File: config.mk
export PLATFORM = asap7
export DESIGN_NAME = sm_twos_convert_stream
export DESIGN_NICKNAME = d
export VERILOG_FILES = /design/src/rtl/sm_twos_convert_stream.sv
export SDC_FILE = /design/constraint.sdc
export NUM_CORES = 1
export LEC_CHECK = 0
export BUFFER_PORTS_ARGS = -buffer_cell BUFx4_ASAP7_75t_R
export CAP_MARGIN = 10
export CORE_MARGIN = 1.5
export CORE_UTILIZATION = 40
export CORNER = BC
export CTS_BUF_LIST = BUFx4_ASAP7_75t_R BUFx8_ASAP7_75t_R BUFx16f_ASAP7_75t_R
export DETAILED_ROUTE_END_ITERATION = 16
export HOLD_SLACK_MARGIN = 12.0
export PLACE_DENSITY_LB_ADDON = 0.15
export SLEW_MARGIN = 15
export SYNTH_ARGS = -nofsm -noshare
export SYNTH_HDL_FRONTEND = slang
export SYNTH_SLANG_ARGS = --single-unit
export TNS_END_PERCENT = 100
File: constraint.sdc
# times in ps, capacitances in fF
create_clock -name clk -period 325 [get_ports clk]
set_input_delay 0 -clock clk [delete_from_list [all_inputs] [get_ports clk]]
set_output_delay 0 -clock clk [all_outputs]
set_load 3 [all_outputs]
File: src/rtl/sm_twos_convert_stream.sv
// sm_twos_convert_stream: multi-lane pipelined sign-magnitude <-> two's
// complement converter with valid/ready handshake on both sides.
//
// Parameters:
//   W      word width including sign bit (>= 3)
//   LANES  words per beat (>= 1)
//   PIPE   register stages from input to output (1..4)
//
// Ports:
//   clk        rising-edge clock
//   rst        synchronous active-high reset
//   in_valid   input beat valid
//   in_ready   input beat accepted when in_valid && in_ready
//   in_mode    0: SM->2C, 1: 2C->SM, travels with its beat
//   in_data    LANES packed words, lane i at [i*W +: W]
//   out_valid  output beat valid
//   out_ready  downstream accepts
//   out_data   converted words, same packing
//   out_negz   per lane: SM input was negative zero (mode 0)
//   out_sat    per lane: 2C input was -2^(W-1), saturated (mode 1)
//
// Optional build macro SM_TWOS_CONVERT_STATS_EN adds two saturating
// 32-bit counters, stat_negz_cnt and stat_sat_cnt, that accumulate the
// popcount of out_negz / out_sat on every accepted output beat.

module sm_twos_convert_stream #(
    parameter int W     = 9,
    parameter int LANES = 4,
    parameter int PIPE  = 2
) (
    input  logic                 clk,
    input  logic                 rst,
    input  logic                 in_valid,
    output logic                 in_ready,
    input  logic                 in_mode,
    input  logic [LANES*W-1:0]   in_data,
    output logic                 out_valid,
    input  logic                 out_ready,
    output logic [LANES*W-1:0]   out_data,
    output logic [LANES-1:0]     out_negz,
    output logic [LANES-1:0]     out_sat
`ifdef SM_TWOS_CONVERT_STATS_EN
    ,
    output logic [31:0]          stat_negz_cnt,
    output logic [31:0]          stat_sat_cnt
`endif
);

    localparam logic [W-1:0] ONE = W'(1);

    // Returns {sat, negz, word} for one lane.
    function automatic logic [W+1:0] conv_lane(
        input logic         mode,
        input logic [W-1:0] word
    );
        logic         sign;
        logic [W-2:0] mag;
        logic [W-1:0] pos;
        logic [W-1:0] res;
        logic         nz;
        logic         st;
        sign = word[W-1];
        mag  = word[W-2:0];
        pos  = {1'b0, mag};
        res  = word;
        nz   = 1'b0;
        st   = 1'b0;
        if (!mode) begin
            if (sign) begin
                if (mag == '0) begin
                    // -0 collapses to +0 so we never emit -2^(W-1)
                    res = '0;
                    nz  = 1'b1;
                end else begin
                    res = ~pos + ONE;
                end
            end
        end else begin
            if (sign) begin
                if (mag == '0) begin
                    // -2^(W-1) has no SM encoding; clamp to -(2^(W-1)-1)
                    res = '1;
                    st  = 1'b1;
                end else begin
                    res = ~word + ONE;
                    res = {1'b1, res[W-2:0]};
                end
            end
        end
        return {st, nz, res};
    endfunction

    logic [LANES*W-1:0] conv_data;
    logic [LANES-1:0]   conv_negz;
    logic [LANES-1:0]   conv_sat;

    always_comb begin
        logic [W+1:0] r;
        conv_data = '0;
        conv_negz = '0;
        conv_sat  = '0;
        r         = '0;
        for (int l = 0; l < LANES; l++) begin
            r = conv_lane(in_mode, in_data[l*W +: W]);
            conv_data[l*W +: W] = r[W-1:0];
            conv_negz[l]        = r[W];
            conv_sat[l]         = r[W+1];
        end
    end

    logic [PIPE-1:0]    valid_q;
    logic [LANES*W-1:0] data_q [PIPE];
    logic [LANES-1:0]   negz_q [PIPE];
    logic [LANES-1:0]   sat_q  [PIPE];

    logic [PIPE-1:0]    valid_d;
    logic [LANES*W-1:0] data_d [PIPE];
    logic [LANES-1:0]   negz_d [PIPE];
    logic [LANES-1:0]   sat_d  [PIPE];

    logic [PIPE-1:0]    load;

    // A stage may load when the output drains or any stage at or
    // downstream of it is empty; this lets bubbles collapse.
    always_comb begin
        logic hole;
        hole = 1'b0;
        load = '0;
        for (int k = PIPE - 1; k >= 0; k--) begin
            hole    = hole | ~valid_q[k];
            load[k] = out_ready | hole;
        end
    end

    // Stage 1 takes the converted input; later stages shift.
    always_comb begin
        valid_d    = '0;
        data_d     = '{default: '0};
        negz_d     = '{default: '0};
        sat_d      = '{default: '0};
        valid_d[0] = in_valid;
        data_d[0]  = conv_data;
        negz_d[0]  = conv_negz & {LANES{~in_mode}};
        sat_d[0]   = conv_sat & {LANES{in_mode}};
        for (int k = 1; k < PIPE; k++) begin
            valid_d[k] = valid_q[k-1];
            data_d[k]  = data_q[k-1];
            negz_d[k]  = negz_q[k-1];
            sat_d[k]   = sat_q[k-1];
        end
    end

    always_ff @(posedge clk) begin
        if (rst) begin
            valid_q <= '0;
            for (int k = 0; k < PIPE; k++) begin
                data_q[k] <= '0;
                negz_q[k] <= '0;
                sat_q[k]  <= '0;
            end
        end else begin
            for (int k = 0; k < PIPE; k++) begin
                if (load[k]) begin
                    valid_q[k] <= valid_d[k];
                    // Bubbles leave the payload untouched
                    if (valid_d[k]) begin
                        data_q[k] <= data_d[k];
                        negz_q[k] <= negz_d[k];
                        sat_q[k]  <= sat_d[k];
                    end
                end
            end
        end
    end

    assign in_ready  = load[0];
    assign out_valid = valid_q[PIPE-1];
    assign out_data  = data_q[PIPE-1];
    assign out_negz  = negz_q[PIPE-1];
    assign out_sat   = sat_q[PIPE-1];

`ifdef SM_TWOS_CONVERT_STATS_EN
    function automatic logic [31:0] sat_add(
        input logic [31:0]      acc,
        input logic [LANES-1:0] bits
    );
        logic [32:0] s;
        s = {1'b0, acc};
        for (int i = 0; i < LANES; i++) begin
            s = s + 33'(bits[i]);
        end
        return s[32] ? 32'hFFFF_FFFF : s[31:0];
    endfunction

    logic [31:0] negz_cnt_q, negz_cnt_d;
    logic [31:0] sat_cnt_q, sat_cnt_d;
    logic        fire;

    assign fire = out_valid & out_ready;

    always_comb begin
        negz_cnt_d = negz_cnt_q;
        sat_cnt_d  = sat_cnt_q;
        if (fire) begin
            negz_cnt_d = sat_add(negz_cnt_q, out_negz);
            sat_cnt_d  = sat_add(sat_cnt_q, out_sat);
        end
    end

    always_ff @(posedge clk) begin
        if (rst) begin
            negz_cnt_q <= '0;
            sat_cnt_q  <= '0;
        end else begin
            negz_cnt_q <= negz_cnt_d;
            sat_cnt_q  <= sat_cnt_d;
        end
    end

    assign stat_negz_cnt = negz_cnt_q;
    assign stat_sat_cnt  = sat_cnt_q;
`endif

endmodule

* Word-level counts from Yosys, hierarchy flattened
Memory sizes are Yosys's and may differ from the RTL's. Index checks and enable logic that the tools add are counted.
Storage, ports and cells: memories 3, bits of input ports 41, bits in read-only memories 0, memory bits (writable) 88, latch bits 0, output and inout port bits 46, register bits after elaboration 2
Cells by class: shift operators 0, multipliers 0, div/mod/pow operators 0, equal/unequal tests 0, multiplexer cells 52, reduce and logical (&&, ||, !) cells 4, $add $sub $neg 8, order comparisons 0, bitwise operators 22
Memories:
- data_q | depth 2, bits a word 36, read ports 2, clocked after Yosys merged registers in 0, wr ports 2, line 112 | logic [LANES*W-1:0] data_q [PIPE];
- negz_q | depth 2, bits a word 4, read ports 2, clocked after Yosys merged registers in 0, wr ports 2, line 113 | logic [LANES-1:0] negz_q [PIPE];
- sat_q | depth 2, bits a word 4, read ports 2, clocked after Yosys merged registers in 0, wr ports 2, line 114 | logic [LANES-1:0] sat_q [PIPE];
Operators with widths (count):
- $mux W9 | 16
- $mux W36 | 2
- $add A9 B1 Y9 const B | 4
- $not A8 Y9 | 4
- $add A8 B1 Y8 const B | 4
- $logic_not A8 Y1 | 4
- $mux W8 | 4
- $not A8 Y8 | 4
- $mux W1 | 26
- $mux W4 | 4
- $or A1 B1 Y1 | 9
- $and A4 B4 Y4 | 2
- $not A1 Y1 | 3

* Logic depth before layout (Yosys ltp)
Gate-level depths: netlist of the first run.
depth after elaboration 7, depth in mapped cells 6

* Worst setup path after synthesis of the first run
Ideal clock, no wire load.
kind register to register, from register valid_q[0], to memory data_q[0][9] in the netlist's numbering, arrival time 148.6 ps, path slack 161.1 ps, path buffers 3, cell stages (with the launch flop) 7, library setup time 15.3 ps, cell sequence DFFHQNx1 OR3x1 BUFx6f AND3x2 BUFx6f BUFx6f AO221x2
RTL lines:
- start, declared | line 111 | logic [PIPE-1:0] valid_q;
- start signal, assigned by index | line 164 | valid_q[k] <= valid_d[k];
- end, declared | line 112

==> summary.txt, run 1 <==
Outcome
  – Outcome: completed

Synth
  – Synth Net Count: 433
  – Syn Area/Cell: 0.144 um2
  – Mapped Cells: ~390
  – FFs w/ async S/R, synth: 0
  – Mapped Area: 56.5 um2
  – Main flop type after synthesis: DFFHQNx1
  – Ys Warns: 1
  – Seq/Total Area, Yosys: 0.464
  – Top cells by count, synth: INVx1, DFFHQNx1, OAI22x1
  – Most frequent cell after synthesis: INVx1
  – Yosys top cell area share: 0.464
  – Ranking of synthesized cells by area: DFFHQNx1, OAI22x1, AO221x2, INVx1, XOR2x2
  – Synth cell types: 24
  – Flops & latches, synth: 90
  – Synth area leader: DFFHQNx1

Setup path
  – Critical path type: register to register
  – R2r worst-path depth: 5
  – Worst path slowest cell: AND3x2
  – CP cell instances: OR3x1, AND3x2, AND4x2, AO221x2, BUFx2
  – Buf/Inv on CP: 1
  – Critical Path AT: between 200 and 300 ps
  – Worst Path Required: 365 ps
  – Number of cells on the critical path: 5
  – Crit-path leading delay family: simple AND/OR/NAND/NOR gates
  – Critical path launch point type: register
  – CP endpoint kind: register
  – Critical Path Max Stage Delay: 59 ps
  – CP Max Fanout: a little over 40

Power
  – VDD IR max: 3.42 mV
  – LEAKAGE: 0.0466 uW
  – Total power: around 900 uW
  – Power per cell area: approximately 12000 nW/um2

Timing
  – Final hold violation count: 0
  – Minimum clock period: 227 ps
  – Hold Worst Slack: 13.5 ps
  – Final Max Tran Viols: 0
  – Final worst clock skew: 3.15 ps
  – Relative slew slack: 0.664
  – Setup-failing EPs final: 0
  – Least-Margin Pin Slew: 107 ps
  – Setup TNS Final: 0 ps
  – RSZ-0062 raised after global routing: false
  – Period utilization: 0.700
  – Fmax: 4400 MHz

Floorplan
  – Die W: between 10 and 15 um
  – Core Rows: 43
  – Initial Util: 0.412
  – Die area: 222 um2
  – Core area: roughly 140 um2
  – Top Ports: 87
  – Die Height: about 15 um

Detailed routing
  – Wire per inst: 1.73 um
  – Routed Antenna Nets: 0
  – Via-per-instance ratio: between 6 and 7
  – Vias: 4177
  – Drc violations: 0
  – DR pass1 iterations: 4
  – Final WL: around 1.2 mm
  – DR iter-0 viols: 102

Global routing
  – Largest net degree at the start of global routing: 45
  – GRT Util Overall: 0.0650
  – Number of global-route vias before repair: between 4k and 5k
  – First-pass GRT wire length: 1.91 mm
  – Grt ovf: 0

Placement
  – Hpwl dp: 764 um
  – Count of input and output buffers: 86
  – Routability cong.: around 0.52

Clock tree
  – Clock latency on the worst-skew pair: 48 ps
  – Number of CTS-inserted buffers: 9
  – CTS tree: done
  – Clock-pin slew on the worst setup and hold paths: just over 20 ps
  – Post-CTS setup buffer count: 0
  – Clk sink count: 90
  – Number of H-tree levels: 3
  – Maximum clock path buffer count: 2
  – CTS root buf: BUFx4

Finish
  – Layout cell share with drive strength beyond 1: 0.534
  – Nets: 632
  – Antenna Cells: 0
  – Area Growth Syn to Fin: 36.1%
  – Final core utilization: 0.560

Worst hold path
  – Worst Hold Class: primary input to register
  – Hold path depth: 5

Job
  – Max_cap viols: 0
area by class of cell:
cell class                 count  area [um2]
fill                         689        60.4
sequential                    90        26.2
multi-input combinational    184        24.0
timing repair buffer         211        18.1
inverter                      95        4.16
tap                           86        2.51
clock buffer                  15        1.90
clock inverter                 1      0.0583
worst paths after layout:
| kind | start | end | slack, ps |
|---|---|---|---|
| min reg2reg | data_q[0][7] | data_q[0][43] | 33 |
| min | in_data[28] | data_q[0][28] | 13 |
| max | valid_q[0] | data_q[0][9] | 98 |
| max reg2reg | valid_q[0] | data_q[0][9] | 98 |
what timing repair did:
action,in CTS,in global routing
hold buffers,114,8
hold endpoints to repair,62,7
gates resized for setup,0,0
worst reg2reg max path, stage delays in order (launching register included):
cell and delay, ps:
DFFHQNx1 45, OR3x1 23, AND3x2 59, AND4x2 57
AO221x2 22, BUFx2 13
through the flow:
step                      area [um2]  instances  worst slack [ps]
after floorplan                 56.5        392               161
after global placement          66.1        544               119
after detailed placement        66.1        544               114
after CTS                       76.4        674               103
after global routing            76.9        682              90.3
final                           76.9        682              97.6
registers in the layout, summed over array words and instances (netlist names):
| signal | cells |
|---|---|
| sat_q | 8 |
| data_q | 72 |
| negz_q | 8 |
| valid_q | 2 |
power by group:
part | switching [uW] | internal [uW] | total (uW)
logic | 66.9 | 96.9 | 164
registers | 14.3 | 440 | 454
clock network | 137 | 143 | 280
total | 218 | 680 | 898
per-layer routing:
metal	routed length, um	GRT usage	up-vias
M1	-	-	1723
M2	482	0.143	2217
M3	550	0.125	179
M7	0	0	-
M5	66	0.0309	0
M4	78	0.0188	58
M6	0	0	0
kinds of logic after synthesis:
group / after synthesis / synth area share
AO/OA/AOI/OAI: 110 / 0.266
XOR/XNOR: 27 / 0.0766
buffers and inverters: 118 / 0.111
flip-flops: 90 / 0.464
AND/OR/NAND/NOR: 47 / 0.0823
layout by cell type (no fill, tap or decap):
| cell | count |
|---|---|
| AND3x2 | 1 |
| BUFx3 | 1 |
| AO21x2 | 1 |
| OA21x2 | 19 |
| OR4x1 | 4 |
| OR3x2 | 1 |
| BUFx2 | 122 |
| OR3x1 | 10 |
| BUFx6f | 2 |
| AND2x4 | 1 |
| AO21x1 | 4 |
| BUFx4 | 96 |
| AO32x1 | 8 |
| XOR2x2 | 17 |
| DFFHQNx1 | 90 |
| AND3x1 | 1 |
| OAI22x1 | 44 |
| NAND2x1 | 14 |
| XNOR2x2 | 10 |
| NOR3x1 | 4 |
| AO221x2 | 30 |
| INVx1 | 95 |
| INVx2 | 1 |
| OR2x2 | 6 |
| AOI21x1 | 3 |
| AND2x2 | 1 |
| BUFx8 | 5 |
| AND4x2 | 4 |
| AO22x1 | 1 |
(Power assumes the default switching activity.)
==> inputs of run 2 (changes only) <==
--- a/config.mk
+++ b/config.mk
@@ -5,6 +5,7 @@
 export SDC_FILE = /design/constraint.sdc
 export NUM_CORES = 1
 export LEC_CHECK = 0
+export ABC_AREA = 1
 export BUFFER_PORTS_ARGS = -buffer_cell BUFx4_ASAP7_75t_R
 export CAP_MARGIN = 10
 export CORE_MARGIN = 1.5
==> constraint.sdc (replaced) <==
# times in ps, capacitances in fF
create_clock -name clk -period 200 [get_ports clk]
set_input_delay 0 -clock clk [delete_from_list [all_inputs] [get_ports clk]]
set_output_delay 0 -clock clk [all_outputs]
set_load 3 [all_outputs]
==> summary.txt, run 2 <==
Outcome
  – Outcome: completed

Floorplan
  – Core area: 172 um2
  – Die W: about 16 um
  – Die area: ~270 um2
  – Core Rows: 48
  – Top Ports: 87
  – Die Height: 16.3 um
  – Initial Util: 0.414

Finish
  – Most common cell after layout, fill and taps aside: BUFx2
  – Most frequent cells in the layout: BUFx2, INVx1, BUFx4
  – Area Growth Syn to Fin: 33.9%
  – Layout cell share with drive strength beyond 1: 0.422
  – Antenna Cells: 0
  – Nets: between 800 and 900
  – Final core utilization: 0.554
  – Most flops, register: data_q
  – Largest regs: data_q: 72 flops, negz_q: 8 flops, sat_q: 8 flops
  – Max reg flops: 72

Setup path
  – Worst Path Required: ~240 ps
  – Register-to-register setup slack: 8 ps
  – Critical path launch point type: register
  – Critical Path Max Stage Delay: 49 ps
  – CP Max Fanout: 27
  – Critical path type: register to register
  – Critical Path AT: 233 ps
  – CP endpoint kind: register
  – CP cell instances: INVx2, NAND2x2, OAI21x1, BUFx6f, INVx11, NAND3x2, NAND3x1, BUFx2
  – Worst path slowest cell: DFFHQNx1

Power
  – VDD IR max: 3.69 mV
  – Clock network power share: 0.292
  – Flop pwr share: 0.476
  – Pint: roughly 1100 uW
  – Combinational group share of total power: 0.232
  – Power per cell area: 16000 nW/um2
  – Net switching power: 434 uW
  – LEAKAGE: ~0.058 uW
  – Total power: 1530 uW
  – Sw frac: 0.284

Synth
  – Largest family of logic cells by synthesized area: simple AND/OR/NAND/NOR gates
  – Main flop type after synthesis: DFFHQNx1
  – Syn Area/Cell: 0.130 um2
  – Yosys top cell area share: 0.368
  – Synth Net Count: 590
  – Synth area leader: DFFHQNx1
  – XOR/XNOR Fraction of Synth Area: 0.0315
  – Mapped Cells: 549
  – Most frequent cell after synthesis: INVx1
  – Seq/Total Area, Yosys: 0.368
  – Post-synthesis adder-cell area fraction: 0
  – Synth cell types: 31
  – Ranking of synthesized cells by area: DFFHQNx1, AO22x1, NAND2x1, INVx1, AOI21x1
  – FFs w/ async S/R, synth: 0
  – Ys Warns: 1
  – Flops & latches, synth: 90
  – Compound-gate portion of the synthesized area: 0.223
  – Mapped Area: 71.2 um2
  – Top cells by count, synth: INVx1, DFFHQNx1, NAND2x1
  – Simple-gate share of the synthesized area: 0.259

Clock tree
  – CTS tree: done
  – Post-CTS sizing: 0
  – CTS root buf: BUFx4
  – Clock-pin slew on the worst setup and hold paths: between 20 and 25 ps
  – Post-CTS setup buffer count: 0
  – Clk sink count: 90
  – Number of CTS-inserted buffers: 9
  – Maximum clock path buffer count: 2
  – Number of H-tree levels: 3
  – Clock latency on the worst-skew pair: between 40 and 50 ps

Timing
  – RSZ-0062 raised after global routing: false
  – Fmax: 5210 MHz
  – Fin worst setup slack: 8.23 ps
  – Final hold violation count: 0
  – Setup TNS Final: 0 ps
  – Final worst clock skew: 2.46 ps
  – Final Max Tran Viols: 0
  – Minimum clock period: between 150 and 200 ps
  – Relative slew slack: 0.782
  – Period utilization: 0.959
  – Least-Margin Pin Slew: around 70 ps
  – Setup-failing EPs final: 0

Detailed routing
  – DR WL M4: 96 um
  – Drc violations: 0
  – WL M3: 677 um
  – Routed Antenna Nets: 0
  – Final WL: 1.42 mm
  – Max layer used: M5
  – DR pass1 iterations: 2
  – Wl on M2: 589 um
  – DR iter-0 viols: 57
  – Via-per-instance ratio: 5.76
  – Vias: 5214
  – Wire per inst: 1.57 um

Global routing
  – Number of global-route vias before repair: 5076
  – Largest net degree at the start of global routing: 30
  – Grt ovf: 0
  – First-pass GRT wire length: 2.33 mm
  – GRT Util Overall: 0.0669

Placement
  – Pre-CTS setup slack: 22.1 ps
  – Count of input and output buffers: 86
  – Hpwl dp: 1.04 mm
  – Routability cong.: 0.514

Worst hold path
  – Worst Hold Class: primary input to register

Job
  – Max_cap viols: 0
[run 2: final cells by class]
type	count	area, um2
clock inverters	3	0.233
multi-input cells	312	36.6
repair buffers	267	22.2
clock buffers	13	1.62
flip-flops and latches	90	26.2
fillers	926	76.8
well taps	96	2.80
inverters	124	5.66
[run 2: power by group through the flow]
stage                     logic, uW  registers (uW)  clock network, uW
after global placement          268             754                  0
after floorplan                 205             753                  0
final                           355             727                447
after global routing            372             729                473
after CTS                       343             728                454
after detailed placement        269             754                  0
[run 2: routing by layer]
layer,vias to the layer above,track usage
M7,-,0
M6,0,0
M5,0,0.0242
M4,54,0.0207
M3,165,0.132
M2,2761,0.149
M1,2234,-
[run 2: final timing paths]
check              start             to  depth (start not counted)
max           valid_q[1]   data_q[0][4]                          8
min          in_data[34]  data_q[0][35]                          7
max reg2reg   valid_q[1]   data_q[0][4]                          8
min reg2reg  sat_q[0][3]    sat_q[0][3]                          1
[run 2: kinds of logic after synthesis]
group / Yosys count
AOI/OAI and AO/OA: 127
and+or+nand+nor: 171
buffers and inverters: 147
xor gates and xnor gates: 14
DFF: 90
[run 2: critical path: cells and delay by family, from the launching register on]
kind	cells	cell delay (ps)
buffers and inverters	4	67
flip-flops	1	49
AND/OR/NAND/NOR	3	47
AO/OA/AOI/OAI	1	10
[run 2: what timing repair did]
action                                  CTS  global route
hold buffers                            147            25
endpoints found under the hold margin    46            37
endpoints found under the setup margin    0             2
[run 2: metrics by stage]
stage          std cells  instance area (um2)  hold WS, ps
6_report             905                 95.4         13.7
5_1_grt              905                 95.4         12.9
4_1_cts              880                 93.6        -12.9
3_5_place_dp         717                 81.0         23.4
3_3_place_gp         717                 81.0         22.8
2_1_floorplan        549                 71.2         1.60
